## src/rtl/stack_control_fsm.sv

```systemverilog
// Multi-cycle control unit for the stack processor: decodes the IR and sequences
// fetch/decode/execute/memory/writeback strobes for the datapath.
module stack_control_fsm #(
    parameter int MEM_LAT      = 1,
    parameter bit FAULT_ON_OVF = 1'b1
) (
    input  logic        clk,
    input  logic        reset,
    input  logic        run,
    input  logic [15:0] ir,
    input  logic        overflow,
    output logic        popAmt,
    output logic [1:0]  ESOp,
    output logic        ESAct,
    output logic        IRwrite,
    output logic        ALUSrcB,
    output logic [1:0]  ALUop,
    output logic [1:0]  PCSrc,
    output logic [2:0]  PushSrc,
    output logic        ShiftSrc,
    output logic        ShamtSrc,
    output logic        regWrite,
    output logic        IorD,
    output logic        wea,
    output logic        PCwrite,
    output logic        BEQCond,
    output logic        BNECond,
    output logic        halted,
    output logic        fault,
    output logic [3:0]  state
);

    typedef enum logic [3:0] {
        S_IDLE   = 4'd0,
        S_FETCH  = 4'd1,
        S_DECODE = 4'd2,
        S_EXEC   = 4'd3,
        S_ADDR   = 4'd4,
        S_MEM_RD = 4'd5,
        S_MEM_WR = 4'd6,
        S_WB     = 4'd7,
        S_HALT   = 4'd8,
        S_FAULT  = 4'd9
    } state_t;

    localparam logic [3:0] OP_HALT  = 4'h0;
    localparam logic [3:0] OP_PUSHI = 4'h1;
    localparam logic [3:0] OP_ADD   = 4'h2;
    localparam logic [3:0] OP_SUB   = 4'h3;
    localparam logic [3:0] OP_AND   = 4'h4;
    localparam logic [3:0] OP_OR    = 4'h5;
    localparam logic [3:0] OP_ADDI  = 4'h6;
    localparam logic [3:0] OP_SHIFT = 4'h7;
    localparam logic [3:0] OP_LOAD  = 4'h8;
    localparam logic [3:0] OP_STORE = 4'h9;
    localparam logic [3:0] OP_BEQ   = 4'hA;
    localparam logic [3:0] OP_BNE   = 4'hB;
    localparam logic [3:0] OP_JUMP  = 4'hC;
    localparam logic [3:0] OP_JR    = 4'hD;
    localparam logic [3:0] OP_POP   = 4'hE;

    localparam logic [1:0] LAT_LAST = 2'(MEM_LAT - 1);

    state_t     state_q, state_d;
    logic [1:0] cnt_q, cnt_d;
    logic [3:0] opcode;
    logic       is_alu2;
    logic       ir_unused;

    assign opcode    = ir[15:12];
    assign is_alu2   = (opcode == OP_ADD) || (opcode == OP_SUB) ||
                       (opcode == OP_AND) || (opcode == OP_OR);
    assign ir_unused = ^ir[9:0];

    always_comb begin
        state_d = state_q;
        cnt_d   = cnt_q;
        case (state_q)
            S_IDLE:   if (run) state_d = S_FETCH;
            S_FETCH:  state_d = S_DECODE;
            S_DECODE: begin
                case (opcode)
                    OP_HALT:           state_d = S_HALT;
                    OP_LOAD, OP_STORE: state_d = S_ADDR;
                    4'hF:              state_d = S_FAULT;
                    default:           state_d = S_EXEC;
                endcase
            end
            S_EXEC: begin
                case (opcode)
                    OP_ADD, OP_SUB, OP_ADDI:
                        state_d = (FAULT_ON_OVF && overflow) ? S_FAULT : S_WB;
                    OP_AND, OP_OR, OP_SHIFT:
                        state_d = S_WB;
                    default:
                        state_d = S_FETCH;
                endcase
            end
            S_ADDR: begin
                cnt_d   = '0;
                state_d = (opcode == OP_LOAD) ? S_MEM_RD : S_MEM_WR;
            end
            // Counter runs from 0 on MEM_RD entry; last wait cycle is MEM_LAT-1.
            S_MEM_RD: begin
                cnt_d = cnt_q + 2'd1;
                if (cnt_q == LAT_LAST) state_d = S_WB;
            end
            S_MEM_WR: state_d = S_FETCH;
            S_WB:     state_d = S_FETCH;
            S_HALT:   state_d = S_HALT;
            S_FAULT:  state_d = S_FAULT;
            default:  state_d = S_IDLE;
        endcase
    end

    always_ff @(posedge clk or negedge reset) begin
        if (!reset) begin
            state_q <= S_IDLE;
            cnt_q   <= '0;
        end else begin
            state_q <= state_d;
            cnt_q   <= cnt_d;
        end
    end

    always_comb begin
        popAmt   = 1'b0;
        ESOp     = 2'b00;
        ESAct    = 1'b0;
        IRwrite  = 1'b0;
        ALUSrcB  = 1'b0;
        ALUop    = 2'b00;
        PCSrc    = 2'b00;
        PushSrc  = 3'b000;
        ShiftSrc = 1'b0;
        ShamtSrc = 1'b0;
        regWrite = 1'b0;
        IorD     = 1'b0;
        wea      = 1'b0;
        PCwrite  = 1'b0;
        BEQCond  = 1'b0;
        BNECond  = 1'b0;
        halted   = 1'b0;
        fault    = 1'b0;
        case (state_q)
            S_FETCH: begin
                IRwrite = 1'b1;
                PCwrite = 1'b1;
            end
            S_EXEC: begin
                if (is_alu2) ALUop = 2'(opcode - 4'd2);
                case (opcode)
                    OP_PUSHI: begin
                        PushSrc  = 3'b010;
                        regWrite = 1'b1;
                        ESAct    = 1'b1;
                        ESOp     = 2'b01;
                    end
                    OP_ADDI:  ALUSrcB = 1'b1;
                    OP_SHIFT: begin
                        ShiftSrc = ir[11];
                        ShamtSrc = ir[10];
                    end
                    OP_BEQ, OP_BNE: begin
                        ALUop   = 2'b01;
                        PCSrc   = 2'b11;
                        BEQCond = (opcode == OP_BEQ);
                        BNECond = (opcode == OP_BNE);
                        ESAct   = 1'b1;
                        ESOp    = 2'b10;
                        popAmt  = 1'b1;
                    end
                    OP_JUMP: begin
                        PCSrc   = 2'b01;
                        PCwrite = 1'b1;
                    end
                    OP_JR: begin
                        PCSrc   = 2'b10;
                        PCwrite = 1'b1;
                        ESAct   = 1'b1;
                        ESOp    = 2'b10;
                    end
                    OP_POP: begin
                        ESAct = 1'b1;
                        ESOp  = 2'b10;
                    end
                    default: ;
                endcase
            end
            S_ADDR: ALUSrcB = 1'b1;
            S_MEM_RD: begin
                IorD    = 1'b1;
                ALUSrcB = 1'b1;
            end
            S_MEM_WR: begin
                IorD   = 1'b1;
                wea    = 1'b1;
                ESAct  = 1'b1;
                ESOp   = 2'b10;
                popAmt = 1'b1;
            end
            // ALU/shifter inputs stay selected so the pushed value is stable.
            S_WB: begin
                regWrite = 1'b1;
                ESAct    = 1'b1;
                ESOp     = 2'b11;
                if (is_alu2) begin
                    ALUop  = 2'(opcode - 4'd2);
                    popAmt = 1'b1;
                end
                case (opcode)
                    OP_ADDI:  ALUSrcB = 1'b1;
                    OP_SHIFT: begin
                        PushSrc  = 3'b011;
                        ShiftSrc = ir[11];
                        ShamtSrc = ir[10];
                        popAmt   = ir[10];
                    end
                    OP_LOAD:  PushSrc = 3'b001;
                    default: ;
                endcase
            end
            S_HALT:  halted = 1'b1;
            S_FAULT: begin
                halted = 1'b1;
                fault  = 1'b1;
            end
            default: ;
        endcase
    end

    assign state = state_q;

endmodule
```

## config.mk

```make
export PLATFORM = asap7
export DESIGN_NAME = stack_control_fsm
export DESIGN_NICKNAME = d
export VERILOG_FILES = /design/src/rtl/stack_control_fsm.sv
export SDC_FILE = /design/constraint.sdc
export NUM_CORES = 1
export LEC_CHECK = 0
export BUFFER_PORTS_ARGS = -buffer_cell BUFx2_ASAP7_75t_R
export CELL_PAD_IN_SITES_DETAIL_PLACEMENT = 0
export CELL_PAD_IN_SITES_GLOBAL_PLACEMENT = 1
export CORE_ASPECT_RATIO = 0.75
export CORE_MARGIN = 1.5
export CORE_UTILIZATION = 36
export CORNER = TC
export DETAILED_ROUTE_END_ITERATION = 10
export HOLD_SLACK_MARGIN = 2.0
export PLACE_DENSITY = 0.81
export SETUP_SLACK_MARGIN = 30.0
export SLEW_MARGIN = 20
export SYNTH_ARGS = -nofsm -noshare
export SYNTH_HDL_FRONTEND = slang
export SYNTH_SLANG_ARGS = --single-unit
```

## constraint.sdc

```tcl
# times in ps, capacitances in fF
create_clock -name clk -period 600 [get_ports clk]
set_input_delay 60 -clock clk [delete_from_list [all_inputs] [get_ports clk]]
set_output_delay 60 -clock clk [all_outputs]
set_load 2 [all_outputs]
```

Word level (Yosys, flattened, before mapping)
Index checks and enable logic that the tools add are counted.
Widths: inputs -> output; s select.

word-level totals
  bits in registers = 6
  bits in latches = 0
  bits in writable memories = 0
  ROM bits = 0
  output and inout bits = 27
  memories kept = 0

operators by class
  add/subtract/negate cells = 2
  $mul = 0
  divide/modulo/power cells = 0
  $lt $le $gt $ge = 0
  eq/ne operators = 26
  shifts and indexed selects = 0
  mux-type cells = 43
  bitwise logic cells = 0
  reductions and logical operators = 20

operator list
  cell                 number
  $eq 4x4->1 const B   10
  $pmux 4 s9           1
  $eq 4x3->1 const B   8
  $mux 1               20
  $pmux 2 s2           5
  $eq 4x2->1 const B   4
  $reduce_or 2->1      8
  $mux 4               3
  $pmux 2 s3           2
  $pmux 4 s3           1
  $mux 2               5
  $eq 4x1->1 const B   2
  $logic_not 4->1      2
  $pmux 1 s2           4
  $pmux 4 s2           1
  $reduce_or 3->1      2
  $reduce_or 5->1      1
  $ne 2x2->1 const B   2
  $reduce_or 4->1      1
  $logic_or 1x1->1     3
  $pmux 1 s3           1
  $add 2x1->2 const B  1
  $logic_not 2->1      1
  $reduce_and 2->1     1
  other kinds (2)      2

Depth between registers and ports, before layout
Gate-level depths: netlist (run 1).

  depth in word-level cells = 7
  depth in mapped cells = 7

Worst setup path before layout (run 1)
Ideal clock, no wire load.

  path type = register to output
  start point = register state_q[1] (netlist: state[1])
  end point = output port ALUop[0]
  data arrival time = 218.4 ps
  setup slack = 321.6 ps
  stages on the path, launching flop included = 7
  buffers on the path = 2
  cell sequence = DFFASRHQNx1 BUFx3 NOR2x1 AND3x1 BUFx3 AND4x1 OR2x2

on the way
  word-level cells in the longest chain between the ends = 2

RTL lines
  item                                      line  RTL
  from (decl)                               64    state_t state_q, state_d;
  from (signal assigned)                    121   state_q <= state_d;
  $eq 4x3->1 or $eq 4x2->1 (tied branches)  145   case (state_q)
  $pmux 2 s2 *                              145
  to (decl)                                 17    output logic [1:0] ALUop,

Every way passes the cells marked *; elsewhere a longest branch is shown, timed or not.

Worst setup path after layout (run 1)
Same ends and word-level chain as after synthesis.

==> metrics.txt, run 1 <==
Fillers 196; Post-Syn Area per Cell roughly 0.11 um2; register area ~2.3 um2; Tcrit/Tclk final 0.626; Port Buffer Count 35; Syn Inst Count 112; Worst Setup Start Kind register; Worst-Margin Slew 91.8 ps; core area 32.3 um2; Yosys cell types 30; Top Layer Used M5; Row Count 18; via count 1171; final core utilization 0.468; Clock Tree Buf Depth 2; gp weighted congestion 0.483; I/O pins 47; Crit Path Class reg -> out; Hold Path Class in -> async; Hold Vio Cnt, Final 0; Max-Cap Viols 0; clk root buf BUFx2; TritonCTS Sinks 6; yosys warns 1; vias in the first global route 1081; setup slack, reg-to-reg between 300 and 400 ps; Area Growth Syn to Fin 25.1%; M4 WL 33 um; Finish-stage setup viols 0; largest net degree at the start of global routing 18; fin nets 166; Pleak 13.3 nW; vias per cell 6.51; Tot GR Track Use 0.0503; wire per inst 1.77 um; TritonRoute pass-1 iters 3; Fin Setup TNS 0 ps; reg-to-reg endpoint state[1]; Max FO, Critical Path 11; Peak VDD IR around 1.6 mV; full die area 77.7 um2; nature of the critical path endpoint output port; pwr dens 8020 mW/mm2; RSZ-0062 raised after global routing false; HPWL after DPL around 260 um; Final Skew approximately 1.8 ps; CTS tree built; hold_buf cts 0; share of cells above drive strength 1 0.486; reg2reg start state[1]; DRT iter0 DRCs 39; Yosys reg bits 6; fin crit period 375 ps; post-route ant nets 0; GRT overflow 0; DRT Wirelength 318 um; FF-to-FF path depth 4; Die Ht 8.02 um; register area share after synthesis 0.188; PnR worst setup slack 225 ps; H-tree Lvls 1; run status completed; M3 wire length 139 um; fmax 2660 MHz; # DRC 0; n_diodes 0; Place WS 268 ps; Max-slew headroom 0.713; CTS resizes 0; Worst-path clk slew between 10 and 15 ps; TritonCTS buffer count 3; Crit path arrival time 315 ps; synthesized area 12.1 um2; final slew viol count 0; multi-input logic area 8.19 um2; critical path required time 540 ps; Routed M2 length approximately 120 um; global-route wire length before repair roughly 530 um; Starting Density 0.374; worst skew pair latency 36 ps; Setup Buffers After CTS 0; Die X 9.69 um
[layer usage]
layer | global-route usage | vias up
M7 | 0 | -
M1 | - | 453
M2 | 0.115 | 605
M5 | 0.0218 | 0
M6 | 0 | 0
M4 | 0.0207 | 24
M3 | 0.0890 | 89
[cell type report]
class / count / share of cell area
clock buffers: 3 / 0.0145
inverters: 11 / 0.0347
multi-input cells: 82 / 0.542
flip-flops and latches: 6 / 0.150
well taps: 36 / 0.0694
tie cells: 7 / 0.0203
repair buffers: 35 / 0.169
[logic make-up (layout without fill, tap and decap cells)]
group,Yosys count,after routing,share of synthesized area
buffers and inverters,22,49,0.127
DFF,6,6,0.188
other,2,7,0.00724
AOI/OAI and AO/OA,23,23,0.199
and+or+nand+nor,56,56,0.439
xor gates and xnor gates,3,3,0.0398
[metrics by stage]
step,cell area [um2],cells,hold WS [ps],total power [W]
after floorplan,12.3,117,38.8,0.0000955
after global placement,14.9,177,57.5,0.000111
after detailed placement,14.9,177,57.7,0.000112
after CTS,15.1,180,18.2,0.000121
after global routing,15.1,180,16.7,0.000127
final,15.1,180,17.8,0.000121
[where the power goes]
part,switching [W],internal (W),leakage (nW)
clock network,0.00000418,0.00000506,0.205
registers,0.0000107,0.0000195,0.980
logic,0.0000401,0.0000416,12.1
total,0.0000550,0.0000662,13.3
[cells in the final DEF, fill, tap and decap left out, types with 2 or more instances in the layout]
cell	instances
DFFASRHQNx1	6
NOR2x1	4
AO21x1	8
OA21x2	7
XNOR2x2	2
OR3x1	7
OA211x2	5
BUFx2	38
AND2x2	9
OR4x1	2
AND5x1	2
AND4x1	10
INVx2	3
AND3x1	10
OR2x2	2
NAND2x1	6
TIEHIx1	6
INVx1	8
[synthesized netlist by cell type]
cell         number  area, um2
DFFASRHQNx1       6       2.27
OA21x2            7      0.714
AND3x1           10      0.875
AND3x2            1      0.102
AO33x2            1      0.146
OR4x1             2      0.204
OA211x2           5      0.583
XNOR2x2           2      0.321
AOI21x1           1      0.117
AND5x1            2      0.233
OAI22x1           1      0.146
XOR2x2            1      0.160
NAND2x1           6      0.525
BUFx6f            1      0.146
BUFx4f            2      0.233
OR3x1             7      0.612
TIEHIx1           1     0.0437
BUFx3             3      0.262
AND2x2            9      0.787
BUFx2             5      0.365
OR5x1             1      0.117
INVx2             3      0.175
AND4x1           10       1.02
NOR3x1            1      0.160
AO21x1            8      0.700
OR2x2             2      0.175
INVx1             8      0.350
NAND2x2           1      0.146
TIELOx1           1     0.0437
NOR2x1            4      0.350
[registers in the layout, summed over array words and instances (netlist names)]
register and cells:
state 4, cnt_q 2
[how the worst max path moves through the flow]
stage	start	slack [ps]	depth (start not counted)	endpoint
floorplan	state[1]	322	6	ALUop[0]
global route	state[1]	215	5	ALUop[0]
finish	state[1]	225	5	ALUop[0]
global placement	state[1]	268	5	ALUop[0]
CTS	state[1]	227	5	ALUop[0]
detailed placement	state[1]	268	5	ALUop[0]
[critical path, stage by stage (launching register included)]
cell,delay (ps)
DFFASRHQNx1,89
NOR2x1,33
AND3x1,58
AND4x1,50
OR2x2,27
BUFx2,20
(Power assumes the default switching activity.)
==> run 2: changes to the inputs <==
--- a/config.mk
+++ b/config.mk
@@ -5,16 +5,17 @@
 export SDC_FILE = /design/constraint.sdc
 export NUM_CORES = 1
 export LEC_CHECK = 0
+export ABC_AREA = 1
 export BUFFER_PORTS_ARGS = -buffer_cell BUFx2_ASAP7_75t_R
 export CELL_PAD_IN_SITES_DETAIL_PLACEMENT = 0
 export CELL_PAD_IN_SITES_GLOBAL_PLACEMENT = 1
 export CORE_ASPECT_RATIO = 0.75
 export CORE_MARGIN = 1.5
-export CORE_UTILIZATION = 36
+export CORE_UTILIZATION = 37
 export CORNER = TC
 export DETAILED_ROUTE_END_ITERATION = 10
 export HOLD_SLACK_MARGIN = 2.0
-export PLACE_DENSITY = 0.81
+export PLACE_DENSITY = 0.77
 export SETUP_SLACK_MARGIN = 30.0
 export SLEW_MARGIN = 20
 export SYNTH_ARGS = -nofsm -noshare
==> constraint.sdc (replaced) <==
# times in ps, capacitances in fF
create_clock -name clk -period 350 [get_ports clk]
set_input_delay 35 -clock clk [delete_from_list [all_inputs] [get_ports clk]]
set_output_delay 35 -clock clk [all_outputs]
set_load 2 [all_outputs]
==> run 2 against run 1 <==
Net effect:
- routed wire length grew 6.3%
- flip-flop and latch count did not move
- non-clock buffer count grew 5
- combinational power grew 140%
- first-iteration DRC count fell by 36%
- clock skew is 0.36 ps lower
- synthesized cell count increased by 24%
- hold slack worse by 8.7 ps
- sequential share of layout area fell by 3.2 points
- critical endpoint is now PushSrc[1]
==> metrics.txt, run 2 <==
Port Buffer Count 35 (unchanged); Worst-Margin Slew 71.3 ps (was 91.8 ps); CTS resizes 0 (unchanged); Hold Vio Cnt, Final 0 (unchanged); core area 40.8 um2 (was 32.3 um2); Max-slew headroom 0.777 (was 0.713); clk root buf BUFx2 (unchanged); TritonCTS buffer count 3 (unchanged); Synth top cells by count NAND2x1, NOR2x1, INVx1, NAND2x2 (was AND3x1, AND4x1, AND2x2, AO21x1, INVx1); Finish-stage setup viols 0 (unchanged); # DRC 0 (unchanged); Final Non-Filler Cells 219 (was 180); fin crit period ~300 ps; largest net degree at the start of global routing 8 (was 18); vias per cell 5.58 (was 6.51); post-synthesis simple-gate area fraction 0.482 (was 0.439); Worst-path clk slew 12 ps (was 13 ps); reg2reg start state[2] (was state[1]); leading cell types in the layout, fill and taps excluded BUFx2, NOR2x1, NAND2x1, INVx1, NAND2x2 (was BUFx2, AND3x1, AND4x1, AND2x2); via count 1222 (was 1171); register area share after synthesis 0.143 (was 0.188); HPWL after DPL 309 um (was 259 um); post-synthesis compound-gate area fraction 0.191 (was 0.199); critical path required time 315 ps (was 540 ps); GRT overflow 0 (unchanged); reg-to-reg endpoint state[0] (was state[1]); placed cells 215 (was 177); Crit Path Class reg -> out (unchanged); DRT iter0 DRCs 25 (was 39); Area contributors post-synth DFFASRHQNx1, NAND2x1, NOR2x1 (was DFFASRHQNx1, AND4x1, AND3x1); largest family of logic cells by synthesized area simple AND/OR/NAND/NOR gates (unchanged); run status completed (unchanged); Worst Setup Start Kind register (unchanged); RSZ-0062 raised after global routing false (unchanged); Max-Cap Viols 0 (unchanged); nature of the critical path endpoint output port (unchanged); Place WS 94.3 ps (was 268 ps); setup slack, reg-to-reg 105 ps (was 333 ps); worst skew pair latency 35 ps (was 36 ps); Row Count 20 (was 18); xor/xnor share of the synthesized area 0 (was 0.0398); CTS tree built (unchanged); Final Skew 1.46 ps (was 1.82 ps); pwr dens 13400 mW/mm2 (was 8020 mW/mm2); vias in the first global route 1227 (was 1081); Pleak 17.0 nW (was 13.3 nW); wire per inst 1.54 um (was 1.77 um); adder-cell share of the synthesized area 0 (unchanged); final slew viol count 0 (unchanged); global-route wire length before repair 563 um (was 528 um); commonest non-fill, non-tap cell in the layout BUFx2 (unchanged); Starting Density 0.390 (was 0.374); Peak VDD IR 3.05 mV (was 1.56 mV); PnR worst setup slack 53.2 ps (was 225 ps); I/O pins 47 (unchanged); Yosys reg bits 6 (unchanged); Die Ht 8.68 um (was 8.02 um); Yosys top cell area share 0.143 (was 0.188); full die area 91.8 um2 (was 77.7 um2); Die X 10.6 um (was 9.69 um); Area Growth Syn to Fin 20.3% (was 25.1%); main flop type after synthesis DFFASRHQNx1 (unchanged); post-route ant nets 0 (unchanged); Syn Inst Count 139 (was 112); FF-to-FF path depth 8 (was 4); final core utilization 0.469 (was 0.468); fin nets 201 (was 166); yosys warns 1 (unchanged); Max FO, Critical Path 4 (was 11); H-tree Lvls 1 (unchanged); Yosys cell types 32 (was 30); Tcrit/Tclk final 0.848; ys async rst share 1.00 (unchanged); final hold slack 9.17 ps (was 17.8 ps); share of cells above drive strength 1 0.458 (was 0.486); Clock Tree Buf Depth 2 (unchanged); Hold Path Class in -> async (unchanged); n_diodes 0 (unchanged); gp weighted congestion 0.507 (was 0.483); fmax ~3400 MHz; DRT Wirelength 338 um (was 318 um); Crit path arrival time 262 ps (was 315 ps); Tot GR Track Use 0.0462 (was 0.0503); max FFs per register 4 (unchanged); Post-Syn Area per Cell 0.115 um2 (was 0.108 um2); TritonCTS Sinks 6 (unchanged); synthesized area 15.9 um2 (was 12.1 um2); Synth area leader DFFASRHQNx1 (unchanged); TritonRoute pass-1 iters 2 (was 3); Fin Setup TNS 0 ps (unchanged)
[run 2: cell types whose count changed in the layout (fill, tap and decap cells not counted), moves of 6 or more]
cell and change:
NOR2x1 +15, OAI21x1 +7, NAND2x1 +13, NOR2x2 +8, INVx1 +6, AND3x1 -6
AND4x1 -10, NAND2x2 +8, AOI21x1 +7
[run 2: cells by family (layout without fill, tap and decap cells)]
| logic type | after synthesis | after routing |
|---|---|---|
| AND/OR/NAND/NOR | 72 | 72 |
| buffers and inverters | 32 | 67 |
| AO/OA/AOI/OAI | 27 | 27 |
| flip-flops | 6 | 6 |
| other | 2 | 7 |
[run 2: worst max-delay path, stage by stage, from the launching register on]
cell and delay (ps):
DFFASRHQNx1 84, BUFx3 38, NOR2x1 21, AND2x2 29, AO32x1 31, BUFx2 22
[run 2: area by class of cell]
type	instances	area, um2
fill	240	21.7
multi-input combinational	99	10.7
timing repair buffer	40	2.97
sequential	6	2.27
inverter	24	1.50
tap	40	1.17
tie	7	0.306
clock buffer	3	0.219
[run 2: timing repair]
item / in CTS / in global routing
hold buffers: 1 / 0
setup buffers: 0 / 0
endpoints found under the hold margin: 6 / 0
[run 2: worst max path at each step]
stage              from          to  slack [ps]
2_1_floorplan  state[3]     ESOp[0]         120
3_3_place_gp   state[2]  PushSrc[1]          95
3_5_place_dp   state[2]  PushSrc[1]          94
4_1_cts        state[2]  PushSrc[1]          54
5_1_grt        state[2]  PushSrc[1]          45
6_report       state[2]  PushSrc[1]          53
[run 2: metal layers]
| metal | routed length [um] | GRT usage | part of all wire | vias to the layer above |
|---|---|---|---|---|
| M3 | 151 | 0.0895 | 0.45 | 59 |
| M6 | 0 | 0 | 0 | 0 |
| M4 | 22 | 0.0137 | 0.065 | 23 |
| M2 | 143 | 0.107 | 0.42 | 643 |
| M7 | 0 | 0 | 0 | - |
| M5 | 20 | 0.0145 | 0.059 | 0 |
| M1 | - | - | - | 497 |
[run 2: metrics by stage]
stage | power (W) | cell area [um2]
after global placement | 0.000242 | 18.9
after floorplan | 0.000226 | 16.1
final | 0.000258 | 19.2
after CTS | 0.000259 | 19.2
after detailed placement | 0.000244 | 18.9
after global routing | 0.000270 | 19.2
[run 2: report_power, final]
part | internal, W | switching, W | total [W]
Clock | 0.00000866 | 0.00000657 | 0.0000152
Sequential | 0.0000305 | 0.0000113 | 0.0000419
Combinational | 0.0000748 | 0.000126 | 0.000200
Total | 0.000114 | 0.000144 | 0.000258
==> run 3: changes to the inputs <==
==> constraint.sdc (replaced) <==
# times in ps, capacitances in fF
create_clock -name clk -period 290 [get_ports clk]
set_input_delay 29 -clock clk [delete_from_list [all_inputs] [get_ports clk]]
set_output_delay 29 -clock clk [all_outputs]
set_load 2 [all_outputs]
==> run 3 against run 2 <==
Net effect:
- non-clock buffer count increased by 12
- sequential power increased by 18%
- count of clock-buffer cells in the layout unchanged
- global-route usage increased by 0.11 points
- hold slack got worse by 6.7 ps
- largest cell class unchanged
==> metrics.txt, run 3 (same netlist as run 2, synthesis figures left out) <==
worst skew pair latency 35 ps (about the same); Port Buffer Count 35 (unchanged); # DRC 0 (unchanged); Tcrit/Tclk final 0.908; nature of the critical path endpoint output port (unchanged); Crit Path Class reg -> out (unchanged); Hold Vio Cnt, Final 0 (unchanged); switching share of power 0.524 (was 0.557); Max-Cap Viols 0 (unchanged); Worst path max stage delay 71 ps (was 84 ps); clk root buf BUFx2 (unchanged); Worst-Margin Slew 55.5 ps (was 71.3 ps); Die X 10.6 um (unchanged); max FFs per register 4 (unchanged); Fillers 259 (was 240); Starting Density 0.390 (unchanged); n_diodes 0 (unchanged); Final Skew 1.39 ps (was 1.46 ps); Max-slew headroom 0.827 (was 0.777); core area 40.8 um2 (unchanged); fin crit period approximately 260 ps; CP cell instances BUFx6f -> INVx5 -> NOR2x2 -> AND2x4 -> AO32x1 -> BUFx3 (was BUFx3 -> NOR2x1 -> AND2x2 -> AO32x1 -> BUFx2); wire per inst 1.50 um (was 1.54 um); DRT iter0 DRCs 2 (was 25); full die area 91.8 um2 (unchanged); Crit path max-delay family flip-flops (unchanged); RSZ-0062 raised after global routing true (was false); Worst Setup Start Kind register (unchanged); via count 1287 (was 1222); TritonCTS buffer count 3 (unchanged); Worst-path clk slew 12 ps (about the same); commonest non-fill, non-tap cell in the layout BUFx2 (unchanged); TritonRoute pass-1 iters 2 (unchanged); Tot GR Track Use 0.0473 (was 0.0462); Fin Setup TNS 0 ps (unchanged); PnR worst setup slack 26.7 ps (was 53.2 ps); fmax 3800 MHz; vias per cell 5.57 (was 5.58); critical path required time 261 ps (was 315 ps); fin nets 213 (was 201); H-tree Lvls 1 (unchanged); HPWL after DPL 303 um (was 309 um); CTS tree built (unchanged); register area 2.27 um2 (unchanged); global-route wire length before repair 575 um (was 563 um); Place WS 44.3 ps (was 94.3 ps); run status completed (unchanged); Row Count 20 (unchanged); vias in the first global route 1235 (was 1227); final hold slack 2.52 ps (was 9.17 ps); Clock Tree Buf Depth 2 (unchanged); GRT overflow 0 (unchanged); Area Growth Syn to Fin 31.2% (was 20.3%); Die Ht 8.68 um (unchanged); final slew viol count 0 (unchanged); post-route ant nets 0 (unchanged); leading cell types in the layout, fill and taps excluded BUFx2, BUFx3, NOR2x1, NAND2x1, INVx1 (was BUFx2, NOR2x1, NAND2x1, INVx1, NAND2x2); Pleak 20.6 nW (was 17.0 nW); Critical Path Slowest Stage Cell DFFASRHQNx1 (unchanged); Hold Path Class in -> async (unchanged); multi-input logic area 11.0 um2 (was 10.7 um2); clock share of power 0.052 (was 0.059); Int Pwr 0.000169 W (was 0.000114 W); Peak VDD IR 3.52 mV (was 3.05 mV); Reg power frac 0.139 (was 0.163); I/O pins 47 (unchanged); gp weighted congestion 0.509 (was 0.507); Bufs and invs on worst path 3 (was 2); Crit path arrival time 234 ps (was 262 ps); TritonCTS Sinks 6 (unchanged); share of cells above drive strength 1 0.513 (was 0.458); largest net degree at the start of global routing 8 (unchanged); Net Sw Power 0.000186 W (was 0.000144 W); DRT Wirelength 346 um (was 338 um); combinational power share 0.809 (was 0.778); pwr dens 17000 mW/mm2 (was 13400 mW/mm2); Max FO, Critical Path 4 (unchanged); Finish-stage setup viols 0 (unchanged)
==> run 3: through the flow <==
step                 util  power [W]  cells  cell area, um2
global route        0.512   0.000370    231            20.9
finish              0.512   0.000355    231            20.9
CTS                 0.499   0.000345    228            20.4
floorplan               -   0.000273    144            16.1
global placement    0.462   0.000292    215            18.9
detailed placement  0.462   0.000294    215            18.9
==> run 3: area by class of cell <==
| type | count | share of cell area |
|---|---|---|
| tie | 7 | 0.0147 |
| inverter | 24 | 0.0719 |
| timing repair buffer | 52 | 0.211 |
| multi-input combinational | 99 | 0.527 |
| clock buffer | 3 | 0.0105 |
| sequential | 6 | 0.109 |
| tap | 40 | 0.0558 |
==> run 3: final timing paths <==
path                               start          to  slack (ps)  cells past startpoint
worst max register to register  state[1]    state[0]          54                      7
max in group asynchronous          reset    state[2]         273                      2
worst min-delay path               reset    cnt_q[0]           3                      2
worst min register to register  cnt_q[1]    cnt_q[1]          64                      1
min in group clk                overflow    state[3]          18                      3
worst max-delay path            state[3]  PushSrc[1]          27                      6
==> run 3: routing by layer <==
layer / vias up / wire length (um) / track usage / part of all wire
M6: 2 / 0 / 0 / 0
M3: 72 / 161 / 0.0908 / 0.47
M5: 2 / 21 / 0.0213 / 0.061
M1: 521 / - / - / -
M4: 25 / 28 / 0.00926 / 0.081
M7: - / 0 / 0 / 0
M2: 665 / 135 / 0.109 / 0.39
==> run 3: power by group through the flow <==
stage	sequential (W)	combinational, W	clock (W)
4_1_cts	0.0000495	0.000277	0.0000187
6_report	0.0000495	0.000287	0.0000184
3_5_place_dp	0.0000498	0.000244	0
3_3_place_gp	0.0000495	0.000242	0
5_1_grt	0.0000501	0.000301	0.0000195
2_1_floorplan	0.0000469	0.000226	0
==> run 3: repair_timing <==
item,in CTS,in global routing
hold buffers,1,0
resized for setup,13,7
hold endpoints to repair,6,0
setup buffers,9,3
endpoints found under the setup margin,13,12
pin swaps,6,3
